===== src/rtl/uart_tx_if.sv =====
// Interface bundling the uart_tx handshake, tick input and serial outputs.
// The master side drives tick/tx_start/data_in; the slave (uart_tx) drives the line.
interface uart_tx_if #(
  parameter int N = 8
);
  logic         tick;
  logic         tx_start;
  logic [N-1:0] data_in;
  logic         tx;
  logic         tx_busy;
  logic         tx_done;

  modport master (
    output tick, tx_start, data_in,
    input  tx, tx_busy, tx_done
  );

  modport slave (
    input  tick, tx_start, data_in,
    output tx, tx_busy, tx_done
  );
endinterface


===== src/rtl/uart_tx.sv =====
// UART transmitter: start bit, N data bits LSB-first, optional parity, M stop bits.
// Bit timing counts pulses of a SB_TICK x baud tick; all outputs are registered, so
// the line follows the FSM state with one clock of latency.
module uart_tx #(
  parameter int N          = 8,
  parameter int M          = 1,
  parameter int PARITY_EN  = 0,
  parameter int PARITY_ODD = 0,
  parameter int SB_TICK    = 16
) (
  input  logic    clk,
  input  logic    reset,
  uart_tx_if.slave bus
);

  localparam int ST = M * SB_TICK;
  localparam int SW = (ST > 1) ? $clog2(ST) : 1;
  localparam int NW = (N > 1) ? $clog2(N) : 1;
  localparam logic [SW-1:0] S_BIT  = SW'(SB_TICK - 1);
  localparam logic [SW-1:0] S_STOP = SW'(ST - 1);
  localparam logic [NW-1:0] N_LAST = NW'(N - 1);

  typedef enum logic [2:0] {IDLE, START, DATA, PARITY, STOP} state_t;

  state_t         state_q, state_d;
  logic [SW-1:0]  s_q, s_d;
  logic [NW-1:0]  n_q, n_d;
  logic [N-1:0]   shreg_q, shreg_d;
  logic           par_q, par_d;
  logic           tx_q, tx_d;
  logic           busy_q, busy_d;
  logic           done_q, done_d;

  // State, counters, shift register and registered outputs.
  always_ff @(posedge clk) begin
    if (!reset) begin
      state_q <= IDLE;
      s_q     <= '0;
      n_q     <= '0;
      shreg_q <= '0;
      par_q   <= 1'b0;
      tx_q    <= 1'b1;
      busy_q  <= 1'b0;
      done_q  <= 1'b0;
    end else begin
      state_q <= state_d;
      s_q     <= s_d;
      n_q     <= n_d;
      shreg_q <= shreg_d;
      par_q   <= par_d;
      tx_q    <= tx_d;
      busy_q  <= busy_d;
      done_q  <= done_d;
    end
  end

  // Next-state and next-output logic; the line level is taken from the current state.
  always_comb begin
    state_d = state_q;
    s_d     = s_q;
    n_d     = n_q;
    shreg_d = shreg_q;
    par_d   = par_q;
    tx_d    = 1'b1;
    busy_d  = 1'b0;
    done_d  = 1'b0;
    case (state_q)
      IDLE: begin
        // A tick in the accepting cycle is deliberately not counted.
        if (bus.tx_start) begin
          shreg_d = bus.data_in;
          par_d   = (PARITY_ODD != 0) ? ~^bus.data_in : ^bus.data_in;
          s_d     = '0;
          n_d     = '0;
          state_d = START;
        end
      end
      START: begin
        tx_d   = 1'b0;
        busy_d = 1'b1;
        if (bus.tick) begin
          if (s_q == S_BIT) begin
            s_d     = '0;
            n_d     = '0;
            state_d = DATA;
          end else begin
            s_d = s_q + SW'(1);
          end
        end
      end
      DATA: begin
        tx_d   = shreg_q[0];
        busy_d = 1'b1;
        if (bus.tick) begin
          if (s_q == S_BIT) begin
            s_d     = '0;
            shreg_d = shreg_q >> 1;
            if (n_q == N_LAST) begin
              state_d = (PARITY_EN != 0) ? PARITY : STOP;
            end else begin
              n_d = n_q + NW'(1);
            end
          end else begin
            s_d = s_q + SW'(1);
          end
        end
      end
      PARITY: begin
        tx_d   = par_q;
        busy_d = 1'b1;
        if (bus.tick) begin
          if (s_q == S_BIT) begin
            s_d     = '0;
            state_d = STOP;
          end else begin
            s_d = s_q + SW'(1);
          end
        end
      end
      STOP: begin
        tx_d   = 1'b1;
        busy_d = 1'b1;
        if (bus.tick) begin
          if (s_q == S_STOP) begin
            s_d     = '0;
            busy_d  = 1'b0;
            done_d  = 1'b1;
            state_d = IDLE;
          end else begin
            s_d = s_q + SW'(1);
          end
        end
      end
      default: state_d = IDLE;
    endcase
  end

  assign bus.tx      = tx_q;
  assign bus.tx_busy = busy_q;
  assign bus.tx_done = done_q;

endmodule


===== src/flat_wrapper.sv =====
// flat-port wrapper written by rule: the top's interface ports become plain ports
module uart_tx_flat 
#(
  parameter int N          = 8,
  parameter int M          = 1,
  parameter int PARITY_EN  = 0,
  parameter int PARITY_ODD = 0,
  parameter int SB_TICK    = 16
)
  (clk, reset, bus_tick, bus_tx_start, bus_data_in, bus_tx, bus_tx_busy, bus_tx_done);
  uart_tx_if #(.N(N)) bus_i ();
  input  logic clk;
  input  logic reset;
  input wire logic [$bits(bus_i.tick)-1:0] bus_tick;
  input wire logic [$bits(bus_i.tx_start)-1:0] bus_tx_start;
  input wire logic [$bits(bus_i.data_in)-1:0] bus_data_in;
  output wire logic [$bits(bus_i.tx)-1:0] bus_tx;
  output wire logic [$bits(bus_i.tx_busy)-1:0] bus_tx_busy;
  output wire logic [$bits(bus_i.tx_done)-1:0] bus_tx_done;
  assign bus_i.tick = bus_tick;
  assign bus_i.tx_start = bus_tx_start;
  assign bus_i.data_in = bus_data_in;
  assign bus_tx = bus_i.tx;
  assign bus_tx_busy = bus_i.tx_busy;
  assign bus_tx_done = bus_i.tx_done;
  uart_tx #(.N(N), .M(M), .PARITY_EN(PARITY_EN), .PARITY_ODD(PARITY_ODD), .SB_TICK(SB_TICK)) u_core (.clk(clk), .reset(reset), .bus(bus_i));
endmodule

===== config.mk =====
export PLATFORM = ihp-sg13g2
export DESIGN_NAME = uart_tx_flat
export DESIGN_NICKNAME = d
export VERILOG_FILES = /design/src/rtl/uart_tx_if.sv /design/src/rtl/uart_tx.sv /design/src/flat_wrapper.sv
export SDC_FILE = /design/constraint.sdc
export NUM_CORES = 1
export LEC_CHECK = 0
export ABC_CLOCK_PERIOD_IN_PS = 2700
export BUFFER_PORTS_ARGS = -buffer_cell sg13g2_buf_2
export CORE_UTILIZATION = 28
export CTS_CLUSTER_DIAMETER = 100
export DETAILED_ROUTE_END_ITERATION = 10
export MAX_ROUTING_LAYER = Metal4
export PLACE_DENSITY = 0.49
export SETUP_SLACK_MARGIN = 0.2
export SLEW_MARGIN = 10
export SYNTH_ARGS = -nofsm -noshare
export SYNTH_HDL_FRONTEND = slang
export SYNTH_SLANG_ARGS = --single-unit

===== constraint.sdc =====
create_clock -name clk -period 2.7 [get_ports clk]
set_input_delay 0.27 -clock clk [delete_from_list [all_inputs] [get_ports clk]]
set_output_delay 0.27 -clock clk [all_outputs]
set_load 0.01 [all_outputs]

# Word-level counts from Yosys, hierarchy flattened
# Cells that the tools add are included.
# word_totals
regBits	22
input_bits	12
output_inout_bits	3
wordCells	70
# op_classes
muxes	29
reduce_logical	13
n_eq_ne	18
addsub	2
# op_table
operator	count
$mux W3	14
$mux W8	3
$pmux W8 S2	1
$pmux W3 S5	1
$mux W4	3
$ne A2 B1 Y1 const B	6
$ne A2 B2 Y1 const B	6
$reduce_and A10 Y1	1
$pmux W3 S3	1
$pmux W4 S2	1
$reduce_xor A8 Y1	1
$reduce_and A7 Y1	1
$eq A3 B2 Y1 const B	2
$eq A3 B3 Y1 const B	2
$reduce_and A3 Y1	2
$add A4 B1 Y4 const B	1
$eq A4 B4 Y1 const B	1
$reduce_and A4 Y1	1
$reduce_bool A2 Y1	2
$reduce_or A4 Y1	1
$add A3 B1 Y3 const B	1
$eq A3 B1 Y1 const B	1
$logic_not A3 Y1	1
$mux W1	3
other kinds (5)	5

# Depth between registers and ports, before layout
# Gate-level depths: netlist of run 1.
# logic_depth
word_depth	5
depth_mapped	7

# Worst setup path after synthesis of run 1
# OpenSTA, ideal clock, no wires.
# synth_timing
path_kind	in2reg
start	input port bus_tick
end	register u_core.n_q[1]
stages	6
n_path_buf	1
setup_ps	122
t_arrival_ps	979
slack_ps	1599
path_cell_list	and4_1 > buf_8 > nand3_1 > a221oi_1 > nor2_1 > mux2_1
# synth_via
elab_chain_len	2
elab_cells_between_ends	3
cone_classes	eq/ne (2); reduce/logical (1)
# synth_rtl
element	line	source
start: declaration	flat_wrapper.sv:14	input wire logic [$bits(bus_i.tick)-1:0] bus_tick;
$ne A2 B2 Y1 (no source line)	n/a	
$reduce_and A7 Y1 (no source line) *	n/a	
end signal: assignment	uart_tx.sv:48	n_q <= n_d;
end: declaration	uart_tx.sv:27	logic [NW-1:0] n_q, n_d;
# Mark *: on every way between the ends. The rest lies on a longest branch, timed or not.
# A chain may end at the register's enable or synchronous reset.

# Worst setup path after layout of run 1
# layout_timing
start	register u_core.s_q[1]
end	register u_core.shreg_q[3]
# layout_via
elab_chain_len	3
# layout_rtl
element	line	source
start: declaration	uart_tx.sv:26	logic [SW-1:0] s_q, s_d;
start signal: assignment	uart_tx.sv:38	s_q <= '0;
start signal: assignment	uart_tx.sv:47	s_q <= s_d;
$eq A4 B4 Y1	uart_tx.sv:95	if (s_q == S_BIT) begin
$ne A2 B1 Y1 (no source line)	n/a	
$reduce_and A4 Y1 (no source line)	n/a	
end signal: assignment	uart_tx.sv:49	shreg_q <= shreg_d;
end: declaration	uart_tx.sv:28	logic [N-1:0] shreg_q, shreg_d;
# No other way between the ends.

==> results.yml, run 1 <==
global_route:
  grt_first_pass_wirelength_um: 6588
  grt_pass1_vias: 1172
  grt_max_degree: 9
  antenna_found_initial: 0
  grt.total_usage: 0.05107
  grt-ovfl-total: 0
power_and_ir_drop:
  p_comb_frac: 0.086
  p_sw_mw: 0.1059
  p_per_area_nw_per_um2: 240.6
  p_seq_frac: 0.697
  leakagePower_nw: 359.6
  ir_worst_vdd_uv: 1665
  pwr-share-clk: 0.217
  p_int_mw: 0.5485
  switching_share: 0.1618
critical_path:
  cp_max_fo: 8
  critical_path_class: "reg -> reg"
  critPathArrivalTime_ps: 1340
  cp.required_ps: 2760
  startpoint_type: "register"
  r2r_cells: 6
  timing.rr.end: "u_core.shreg_q[3]$_SDFFE_PN0P_"
  rrSetupSlack_ps: 1430
  startpoint: "u_core.s_q[1]$_SDFFE_PN0P_"
  crit-reg2reg-launch: "u_core.s_q[1]$_SDFFE_PN0P_"
  cp-end-kind: "register"
job:
  drv_cap: 0
synth:
  syn_area_per_cell_um2: 15.94
  ys.flop_type: "dfrbpq_1"
  yosys.area.top_type: "dfrbpq_1"
  synth_area_um2: 2439
  ys_ff_latch: 22
  yosys_warnings: 1
  yosys-top-cells-area: "dfrbpq_1 (44%), mux2_1 (6.7%), a21oi_1 (6.0%)"
  seq_area_frac_synth: 0.4420
  yosysTopAreaCellShare: 0.4420
  synth.distinct_cells: 30
  synth_cells: 153
routing:
  ant_nets: 0
  drt-pass1-iter-count: 4
  drt-vias-per-instance: 5.518
  drt_iter0_markers: 30
  wirelength_um: 3974
  vias: 1076
  remaining_drc_errors: 0
  routedWlPerCell_um: 20.38
die:
  io_pins: 15
  core_region_area_um2: 8404
  taps: 0
  start_util: 0.2902
  die_w_um: 128.3
  num_rows: 24
  dieArea_um2: 16470
  die_y_um: 128.3
cts:
  cts_num_sinks: 22
  numCtsBuffers: 5
  cts_tree: "built"
  clk_latency_ps: 190
  cts_setup_buffers: 0
  cts.repair.resized: 0
  clockBufferDepth: 2
  root_buffer: "buf_4"
  hold_buffers: 0
  clk_pin_slew_worst_paths_ps: 40
  cts_max_level: 2
cells_and_area:
  layout_common_cells: "dfrbpq_1 (22), tiehi (22), nand2_1 (16), a21oi_1 (16), buf_2 (14)"
  area_growth_pct: 11.61
  drive_gt1_frac: 0.1385
  layout.filler_cells: 585
  diodes: 0
  nNetsFinal: 207
hold_path:
  hold_depth: 3
  hold_start: "reset"
  holdCritPathClass: "in -> reg"
  hold_path_end: "u_core.s_q[3]$_SDFFE_PN0P_"
sta:
  slew_violations: 0
  timing.final.hold_violations: 0
  worst_pin_slew_ps: 320.1
  fin_setup_tns_ps: 0
  drv_fanout: 0
  setup_violations: 0
  fin_crit_sh: 0.4712
  worst_slack_ps: 1428
  grt_setup_unrepaired: "false"
  fin_skew_ps: 2.504
  fin_crit_ps: 1272
  relSlewSlack: 0.8724
  whs_ps: 270.5
  max_freq_mhz: 786.0
place:
  place_worst_setup_slack_ps: 1316
  gp_congestion: 0.5863
  hpwlAfterDp_um: 2975
  io_buffer_count: 14
run_status:
  status: "finished clean"
[power by group through the flow]
stage / Sequential, mW / Combinational, mW / Clock [mW]
after floorplan: 0.461 / 0.0448 / 0
after global placement: 0.462 / 0.0565 / 0
after detailed placement: 0.462 / 0.0564 / 0
after CTS: 0.456 / 0.0567 / 0.149
after global routing: 0.456 / 0.0635 / 0.166
final: 0.456 / 0.0562 / 0.142
[worst max-delay path by stage]
stage                                           endpoint  slack [ps]  cells past startpoint
after floorplan               u_core.n_q[1]$_SDFFE_PN0P_        1600                      6
after global placement    u_core.shreg_q[6]$_SDFFE_PN0P_        1380                      7
after detailed placement  u_core.shreg_q[3]$_SDFFE_PN0P_        1320                      7
after CTS                 u_core.shreg_q[3]$_SDFFE_PN0P_        1420                      6
after global routing      u_core.shreg_q[3]$_SDFFE_PN0P_        1290                      7
final                     u_core.shreg_q[3]$_SDFFE_PN0P_        1430                      6
[worst max-delay path, stage by stage, from the launching register on]
cell and delay, ps:
dfrbpq_1 230, and4_1 260, nand3_1 130, a21oi_2 190, buf_1 180, nand2_1 70
a21oi_1 80
[cell usage after synthesis (all sizes together), types with 4 or more instances]
| cell type | number |
|---|---|
| dfrbpq | 22 |
| a21oi | 17 |
| nand2 | 17 |
| nor2 | 12 |
| o21ai | 11 |
| mux2 | 10 |
| nand2b | 10 |
| nand3 | 9 |
| buf | 7 |
| xnor2 | 7 |
| inv | 6 |
| nor2b | 5 |
| or2 | 4 |
[sequential cells by signal, indices dropped and copies added, names as in the netlist]
name	cells
u_core.state_q	3
u_core.shreg_q	8
u_core.par_q	1
u_core.bus.tx_busy	1
u_core.bus.tx_done	1
u_core.bus.tx	1
u_core.s_q	4
u_core.n_q	3
[per-layer routing]
| metal | share of wire | track usage | wire (um) |
|---|---|---|---|
| Metal2 | 0.48 | 0.07936 | 1918 |
| Metal4 | 0.020 | 0.0008721 | 80 |
| Metal5 | 0 | - | 0 |
| Metal3 | 0.50 | 0.06776 | 1975 |
[area by class of cell]
class	instances	area, um^2	area share
multi-input cells	117	1190	0.4373
flip-flops and latches	22	1078	0.3960
repair buffers	21	177.8	0.06533
tie cells	22	159.7	0.05867
clock buffers	5	72.58	0.02667
inverters	6	32.66	0.01200
clock inverters	2	10.89	0.004000
[through the flow]
stage,instances,power [mW],util,instance area (um^2)
2_1_floorplan,174,0.5053,-,2591
3_3_place_gp,188,0.5183,0.3139,2638
3_5_place_dp,188,0.5181,0.3139,2638
4_1_cts,195,0.6621,0.3238,2722
5_1_grt,195,0.6861,0.3238,2722
6_report,195,0.6548,0.3238,2722
[kinds of logic after synthesis]
kind of cell / share of synthesized area
other: 0.002976
xor gates and xnor gates: 0.04167
and+or+nand+nor: 0.2403
DFF: 0.4420
AOI/OAI and AO/OA: 0.1309
muxes: 0.07515
buffers and inverters: 0.06697
Note: power is estimated with default switching activity, not from simulation.
==> inputs of run 2 (changes only) <==
--- a/config.mk
+++ b/config.mk
@@ -5,13 +5,13 @@
 export SDC_FILE = /design/constraint.sdc
 export NUM_CORES = 1
 export LEC_CHECK = 0
-export ABC_CLOCK_PERIOD_IN_PS = 2700
+export ABC_CLOCK_PERIOD_IN_PS = 1100
 export BUFFER_PORTS_ARGS = -buffer_cell sg13g2_buf_2
 export CORE_UTILIZATION = 28
 export CTS_CLUSTER_DIAMETER = 100
 export DETAILED_ROUTE_END_ITERATION = 10
 export MAX_ROUTING_LAYER = Metal4
-export PLACE_DENSITY = 0.49
+export PLACE_DENSITY = 0.51
 export SETUP_SLACK_MARGIN = 0.2
 export SLEW_MARGIN = 10
 export SYNTH_ARGS = -nofsm -noshare
==> constraint.sdc (replaced) <==
create_clock -name clk -period 1.1 [get_ports clk]
set_input_delay 0.11 -clock clk [delete_from_list [all_inputs] [get_ports clk]]
set_output_delay 0.11 -clock clk [all_outputs]
set_load 0.01 [all_outputs]
==> run 2 against run 1 <==
  * Clock-buffer cell count rose by 1
  * Die area did not move
  * Sequential share of layout area fell by 3.8 points
==> results.yml, run 2 (synthesis gave the netlist of run 1 again) <==
sta:
  drv_fanout: 0
  fin_skew_ps: 7.064
  fin_crit_ps: 1036
  fin_crit_sh: 0.9414
  relSlewSlack: 0.9269
  timing.final.hold_violations: 0
  whs_ps: 110.2
  setup_violations: 0
  worst_slack_ps: 64.48
  worst_pin_slew_ps: 183.3
  max_freq_mhz: 965.7
  fin_setup_tns_ps: 0
  grt_setup_unrepaired: "true"
  slew_violations: 0
cells_and_area:
  layout_common_cells: "tiehi (22), buf_1 (21), buf_2 (18), dfrbpq_1 (16)"
  regArea_um2: 1089
  final_area_um2: 3043
  largest_register_ffs: 8
  utilization: 0.3620
  diodes: 0
  layout.filler_cells: 568
  area_growth_pct: 24.78
  top_regs: "u_core.shreg_q: 8 flops, u_core.s_q: 4 flops"
  multi_input_comb_area_um2: 1277
  final_common_cell: "tiehi"
  final_cells: 217
  nNetsFinal: 228
  largest-register: "u_core.shreg_q"
  drive_gt1_frac: 0.2719
cts:
  cts_max_level: 2
  numCtsBuffers: 5
  root_buffer: "buf_4"
  hold_buffers: 0
  cts_tree: "built"
  clockBufferDepth: 2
  cts_num_sinks: 22
  clk_latency_ps: 200
  clk_pin_slew_worst_paths_ps: 50
global_route:
  grt_first_pass_wirelength_um: 7005
  grt-ovfl-total: 0
  grt_pass1_vias: 1221
  grt.total_usage: 0.05335
  grt_max_degree: 9
  antenna_found_initial: 0
place:
  place_worst_setup_slack_ps: 44.94
  placed_area_um2: 2760
  io_buffer_count: 14
  place_inst: 196
  hpwlAfterDp_um: 3108
  gp_congestion: 0.5786
power_and_ir_drop:
  p_seq_frac: 0.673
  leakagePower_nw: 344.3
  p_comb_frac: 0.100
  p_per_area_nw_per_um2: 548.2
  switching_share: 0.1749
  p_total_mw: 1.668
  ir_worst_vdd_uv: 3768
  pwr-share-clk: 0.228
  p_int_mw: 1.376
  p_sw_mw: 0.2918
routing:
  drt-vias-per-instance: 5.240
  drt_iter0_markers: 77
  vias: 1137
  ant_nets: 0
  wirelength_um: 4241
  remaining_drc_errors: 0
  routedWlPerCell_um: 19.54
  drt-pass1-iter-count: 4
critical_path:
  critical_path_class: "reg -> reg"
  cp_max_fo: 3
  cp-end-kind: "register"
  cp.required_ps: 1190
  startpoint_type: "register"
  critPathArrivalTime_ps: 1120
job:
  drv_cap: 0
die:
  start_util: 0.2902
  num_rows: 24
  die_w_um: 128.3
  io_pins: 15
  die_y_um: 128.3
  core_region_area_um2: 8404
  dieArea_um2: 16470
  taps: 0
run_status:
  status: "finished clean"
hold_path:
  holdCritPathClass: "in -> reg"
-- run 2: changes by cell type in the layout (fill, tap and decap cells not counted), sizes merged --
cell / previous run / this run
buf: 26 / 48
-- run 2: routing by layer --
layer	share of wire	wire length [um]	global-route usage
Metal2	0.56	2374	0.09826
Metal5	0	0	-
Metal3	0.43	1839	0.05979
Metal4	0.0061	26	0
-- run 2: power groups by stage --
stage / clock, mW / combinational (mW) / sequential (mW)
final: 0.380 / 0.166 / 1.12
after CTS: 0.396 / 0.156 / 1.12
after global routing: 0.427 / 0.185 / 1.12
after global placement: 0 / 0.148 / 1.14
after detailed placement: 0 / 0.148 / 1.14
after floorplan: 0 / 0.113 / 1.13
-- run 2: final timing paths --
check,from,slack (ps),cells after the start,endpoint
hold reg to reg,u_core.s_q[2]$_SDFFE_PN0P_,290,1,u_core.s_q[2]$_SDFFE_PN0P_
setup / recovery,u_core.s_q[0]$_SDFFE_PN0P_,60,6,u_core.n_q[1]$_SDFFE_PN0P_
setup reg to reg,u_core.s_q[0]$_SDFFE_PN0P_,60,6,u_core.n_q[1]$_SDFFE_PN0P_
hold / removal,bus_data_in[7],110,3,u_core.shreg_q[7]$_SDFFE_PN0P_
-- run 2: worst max-delay path: stages, from the launching register on --
cell and delay, ps:
dfrbpq_2 200, buf_1 60, and4_2 170, nand3_1 110, a221oi_1 190, nor2_1 80, mux2_1 110
-- run 2: cell type report --
type	instances	share of cell area
clock buffers	6	0.02624
clock inverters	2	0.003578
inverters	6	0.01073
multi-input cells	117	0.4198
flip-flops and latches	22	0.3578
tie cells	22	0.05247
repair buffers	42	0.1294
-- run 2: what timing repair did --
action                     in CTS  in global routing
setup buffers                  10                  3
setup endpoints to repair      19                 20
pin swaps                      14                  8
gates resized for setup         9                 13
==> inputs of run 3 (changes only) <==
--- a/config.mk
+++ b/config.mk
@@ -5,6 +5,7 @@
 export SDC_FILE = /design/constraint.sdc
 export NUM_CORES = 1
 export LEC_CHECK = 0
+export ABC_AREA = 1
 export ABC_CLOCK_PERIOD_IN_PS = 1100
 export BUFFER_PORTS_ARGS = -buffer_cell sg13g2_buf_2
 export CORE_UTILIZATION = 28
@@ -12,6 +13,7 @@
 export DETAILED_ROUTE_END_ITERATION = 10
 export MAX_ROUTING_LAYER = Metal4
 export PLACE_DENSITY = 0.51
+export REMOVE_ABC_BUFFERS = 1
 export SETUP_SLACK_MARGIN = 0.2
 export SLEW_MARGIN = 10
 export SYNTH_ARGS = -nofsm -noshare
==> run 3 against run 2 <==
  * Wire length increased by 5.1%
  * Clock-buffer cell count fell by 1
  * Sequential share of layout area is 1.9 points lower
  * Via count rose by 12%
  * Critical path type unchanged
  * Critical endpoint is now u_core.shreg_q[6]$_SDFFE_PN0P_
  * Largest cell class unchanged
==> results.yml, run 3 <==
sta:
  whs_ps: 133.0
  grt_setup_unrepaired: "true"
  fin_crit_ps: 1010
  worst_pin_slew_ps: 226.9
  worst_slack_ps: 89.53
  drv_fanout: 0
  relSlewSlack: 0.9095
  max_freq_mhz: 989.6
  setup_violations: 0
  timing.final.hold_violations: 0
  fin_crit_sh: 0.9186
  slew_violations: 0
  fin_skew_ps: 5.404
job:
  drv_cap: 0
power_and_ir_drop:
  p_seq_frac: 0.490
  p_per_area_nw_per_um2: 898.5
  p_comb_frac: 0.387
  p_int_mw: 2.003
  switching_share: 0.3053
  pwr-share-clk: 0.124
  p_sw_mw: 0.8805
  leakagePower_nw: 336.2
  ir_worst_vdd_uv: 4382
cts:
  clockBufferDepth: 2
  root_buffer: "buf_4"
  cts_max_level: 2
  cts_num_sinks: 22
  cts_tree: "built"
  numCtsBuffers: 5
  hold_buffers: 0
  clk_latency_ps: 190
  clk_pin_slew_worst_paths_ps: 50
synth:
  synth_common_cells: "dfrbpq_1 (22), a21oi_1 (21), nand2_1 (18)"
  seq_area_frac_synth: 0.4377
  synth.distinct_cells: 24
  synth_cells: 170
  ys.flop_type: "dfrbpq_1"
  ys_ff_latch: 22
  yosysMostFrequentCell: "dfrbpq_1"
  syn_area_per_cell_um2: 14.48
  synth_area_um2: 2462
  yosysTopAreaCellShare: 0.4377
  yosys-top-cells-area: "dfrbpq_1 (44%), a21oi_1 (7.7%), nand2_1 (5.3%)"
  yosys.area.top_type: "dfrbpq_1"
  yosys_warnings: 1
global_route:
  grt_max_degree: 9
  grt_pass1_vias: 1284
  antenna_found_initial: 0
  grt.total_usage: 0.05431
  grt-ovfl-total: 0
  grt_first_pass_wirelength_um: 7113
cells_and_area:
  largest-register: "u_core.shreg_q"
  top_regs: "u_core.shreg_q: 8 flops, u_core.s_q: 4 flops"
  diodes: 0
  area_growth_pct: 30.36
  layout.filler_cells: 578
  final_common_cell: "buf_1"
  largest_register_ffs: 8
  nNetsFinal: 264
  layout_common_cells: "buf_1 (37), tiehi (22), buf_2 (19)"
  drive_gt1_frac: 0.2817
critical_path:
  cp_cell_sequence: "nor2b_2 -> nand2_2 -> nor2_2 -> nand2_2 -> nand2_2 -> buf_8 -> o21ai_1 -> a21oi_1"
  critical_path_class: "reg -> reg"
  worst-path-buf-inv: 1
  critPathArrivalTime_ps: 1080
  cp.required_ps: 1160
  r2r_cells: 8
  timing.rr.end: "u_core.shreg_q[6]$_SDFFE_PN0P_"
  cp_max_fo: 7
  crit-reg2reg-launch: "u_core.s_q[2]$_SDFFE_PN0P_"
  cp-end-kind: "register"
  slowest_delay_ps: 200
  crit_path_top_delay_cell: "dfrbpq_1"
  startpoint_type: "register"
  rrSetupSlack_ps: 90
  crit_top_cell: "nand2_2"
  crit_family: "simple AND/OR/NAND/NOR gates"
die:
  taps: 0
  start_util: 0.2915
  io_pins: 15
  die_w_um: 128.8
  dieArea_um2: 16580
  die_y_um: 128.8
  num_rows: 24
  core_region_area_um2: 8448
hold_path:
  hold_depth: 3
  holdCritPathClass: "in -> reg"
  hold_start: "reset"
  hold_path_end: "u_core.shreg_q[4]$_SDFFE_PN0P_"
place:
  gp_congestion: 0.5837
  hpwlAfterDp_um: 3262
  place_worst_setup_slack_ps: 31.06
  io_buffer_count: 14
routing:
  remaining_drc_errors: 0
  ant_nets: 0
  drt-vias-per-instance: 5.052
  metal2_length_um: 2389
  route.metal4.wl_um: 133
  vias: 1273
  drt-pass1-iter-count: 4
  drt_iter0_markers: 73
  wirelength_um: 4456
  metal3_length_um: 1933
  routedWlPerCell_um: 17.68
run_status:
  status: "finished clean"
==> run 3: changes by cell type after synthesis, moves of 5 or more <==
cell / delta
nand2_2: +8
inv_1: +7
mux2_1: -9
nor2b_1: +5
nor2_1: +5
nand2b_1: -9
a21oi_1: +5
==> run 3: metrics by stage <==
stage / utilization / cells / setup TNS, ps / power (mW) / instance area [um^2]
floorplan: - / 187 / 0 / 2.032 / 2529
global placement: 0.3303 / 217 / 0 / 2.325 / 2791
detailed placement: 0.3303 / 217 / 0 / 2.314 / 2791
CTS: 0.3673 / 246 / 0 / 2.815 / 3103
global route: 0.3799 / 252 / -35.37 / 3.077 / 3210
finish: 0.3799 / 252 / 0 / 2.884 / 3210
==> run 3: tightest hold or removal path, stage by stage <==
cell,delay (ps)
buf_2,100
o21ai_1,50
a21oi_1,30
==> run 3: area by class of cell <==
cell class | count | area (um^2) | share of cell area
Inverter | 15 | 94.35 | 0.02940
Sequential cell | 22 | 1087 | 0.3386
Tie cell | 22 | 159.7 | 0.04975
Clock inverter | 2 | 10.89 | 0.003392
Timing Repair Buffer | 58 | 488.1 | 0.1521
Clock buffer | 5 | 72.58 | 0.02261
Multi-Input combinational cell | 128 | 1297 | 0.4042
==> run 3: repair_timing <==
action                                  CTS  global route
gates resized for setup                  16            15
setup buffers                            22             6
endpoints found under the setup margin   20            20
pin swaps                                12            12
hold endpoints to repair                  0             0
==> run 3: power groups by stage <==
stage | Combinational (mW) | Clock [mW] | Sequential [mW]
finish | 1.12 | 0.357 | 1.41
global route | 1.25 | 0.406 | 1.43
CTS | 1.03 | 0.375 | 1.41
detailed placement | 0.890 | 0 | 1.42
global placement | 0.903 | 0 | 1.42
floorplan | 0.612 | 0 | 1.42
==> run 3: routing by layer <==
| metal | GRT usage | vias to the layer above | part of all wire |
|---|---|---|---|
| Metal1 | - | 722 | - |
| Metal2 | 0.09078 | 529 | 0.54 |
| Metal3 | 0.06579 | 22 | 0.43 |
| Metal4 | 0.002873 | 0 | 0.030 |
| Metal5 | - | - | 0 |
==> run 3: worst max path at each step <==
stage,start,cells past startpoint,to,slack (ps)
6_report,u_core.s_q[2]$_SDFFE_PN0P_,8,u_core.shreg_q[6]$_SDFFE_PN0P_,90
2_1_floorplan,u_core.state_q[2]$_SDFFE_PN0P_,7,u_core.n_q[0]$_SDFFE_PN0P_,150
3_3_place_gp,u_core.state_q[0]$_SDFFE_PN0P_,7,u_core.s_q[3]$_SDFFE_PN0P_,40
5_1_grt,u_core.s_q[2]$_SDFFE_PN0P_,8,u_core.shreg_q[6]$_SDFFE_PN0P_,-20
3_5_place_dp,u_core.s_q[0]$_SDFFE_PN0P_,9,u_core.shreg_q[2]$_SDFFE_PN0P_,30
4_1_cts,u_core.s_q[1]$_SDFFE_PN0P_,9,u_core.shreg_q[6]$_SDFFE_PN0P_,90
==> run 3: cells by family after synthesis <==
| logic type | Yosys count | share of synthesized area |
|---|---|---|
| and+or+nand+nor | 82 | 0.2977 |
| AOI/OAI and AO/OA | 39 | 0.1510 |
| DFF | 22 | 0.4377 |
| buffers and inverters | 19 | 0.06927 |
| xor gates and xnor gates | 7 | 0.04127 |
| other | 1 | 0.002948 |
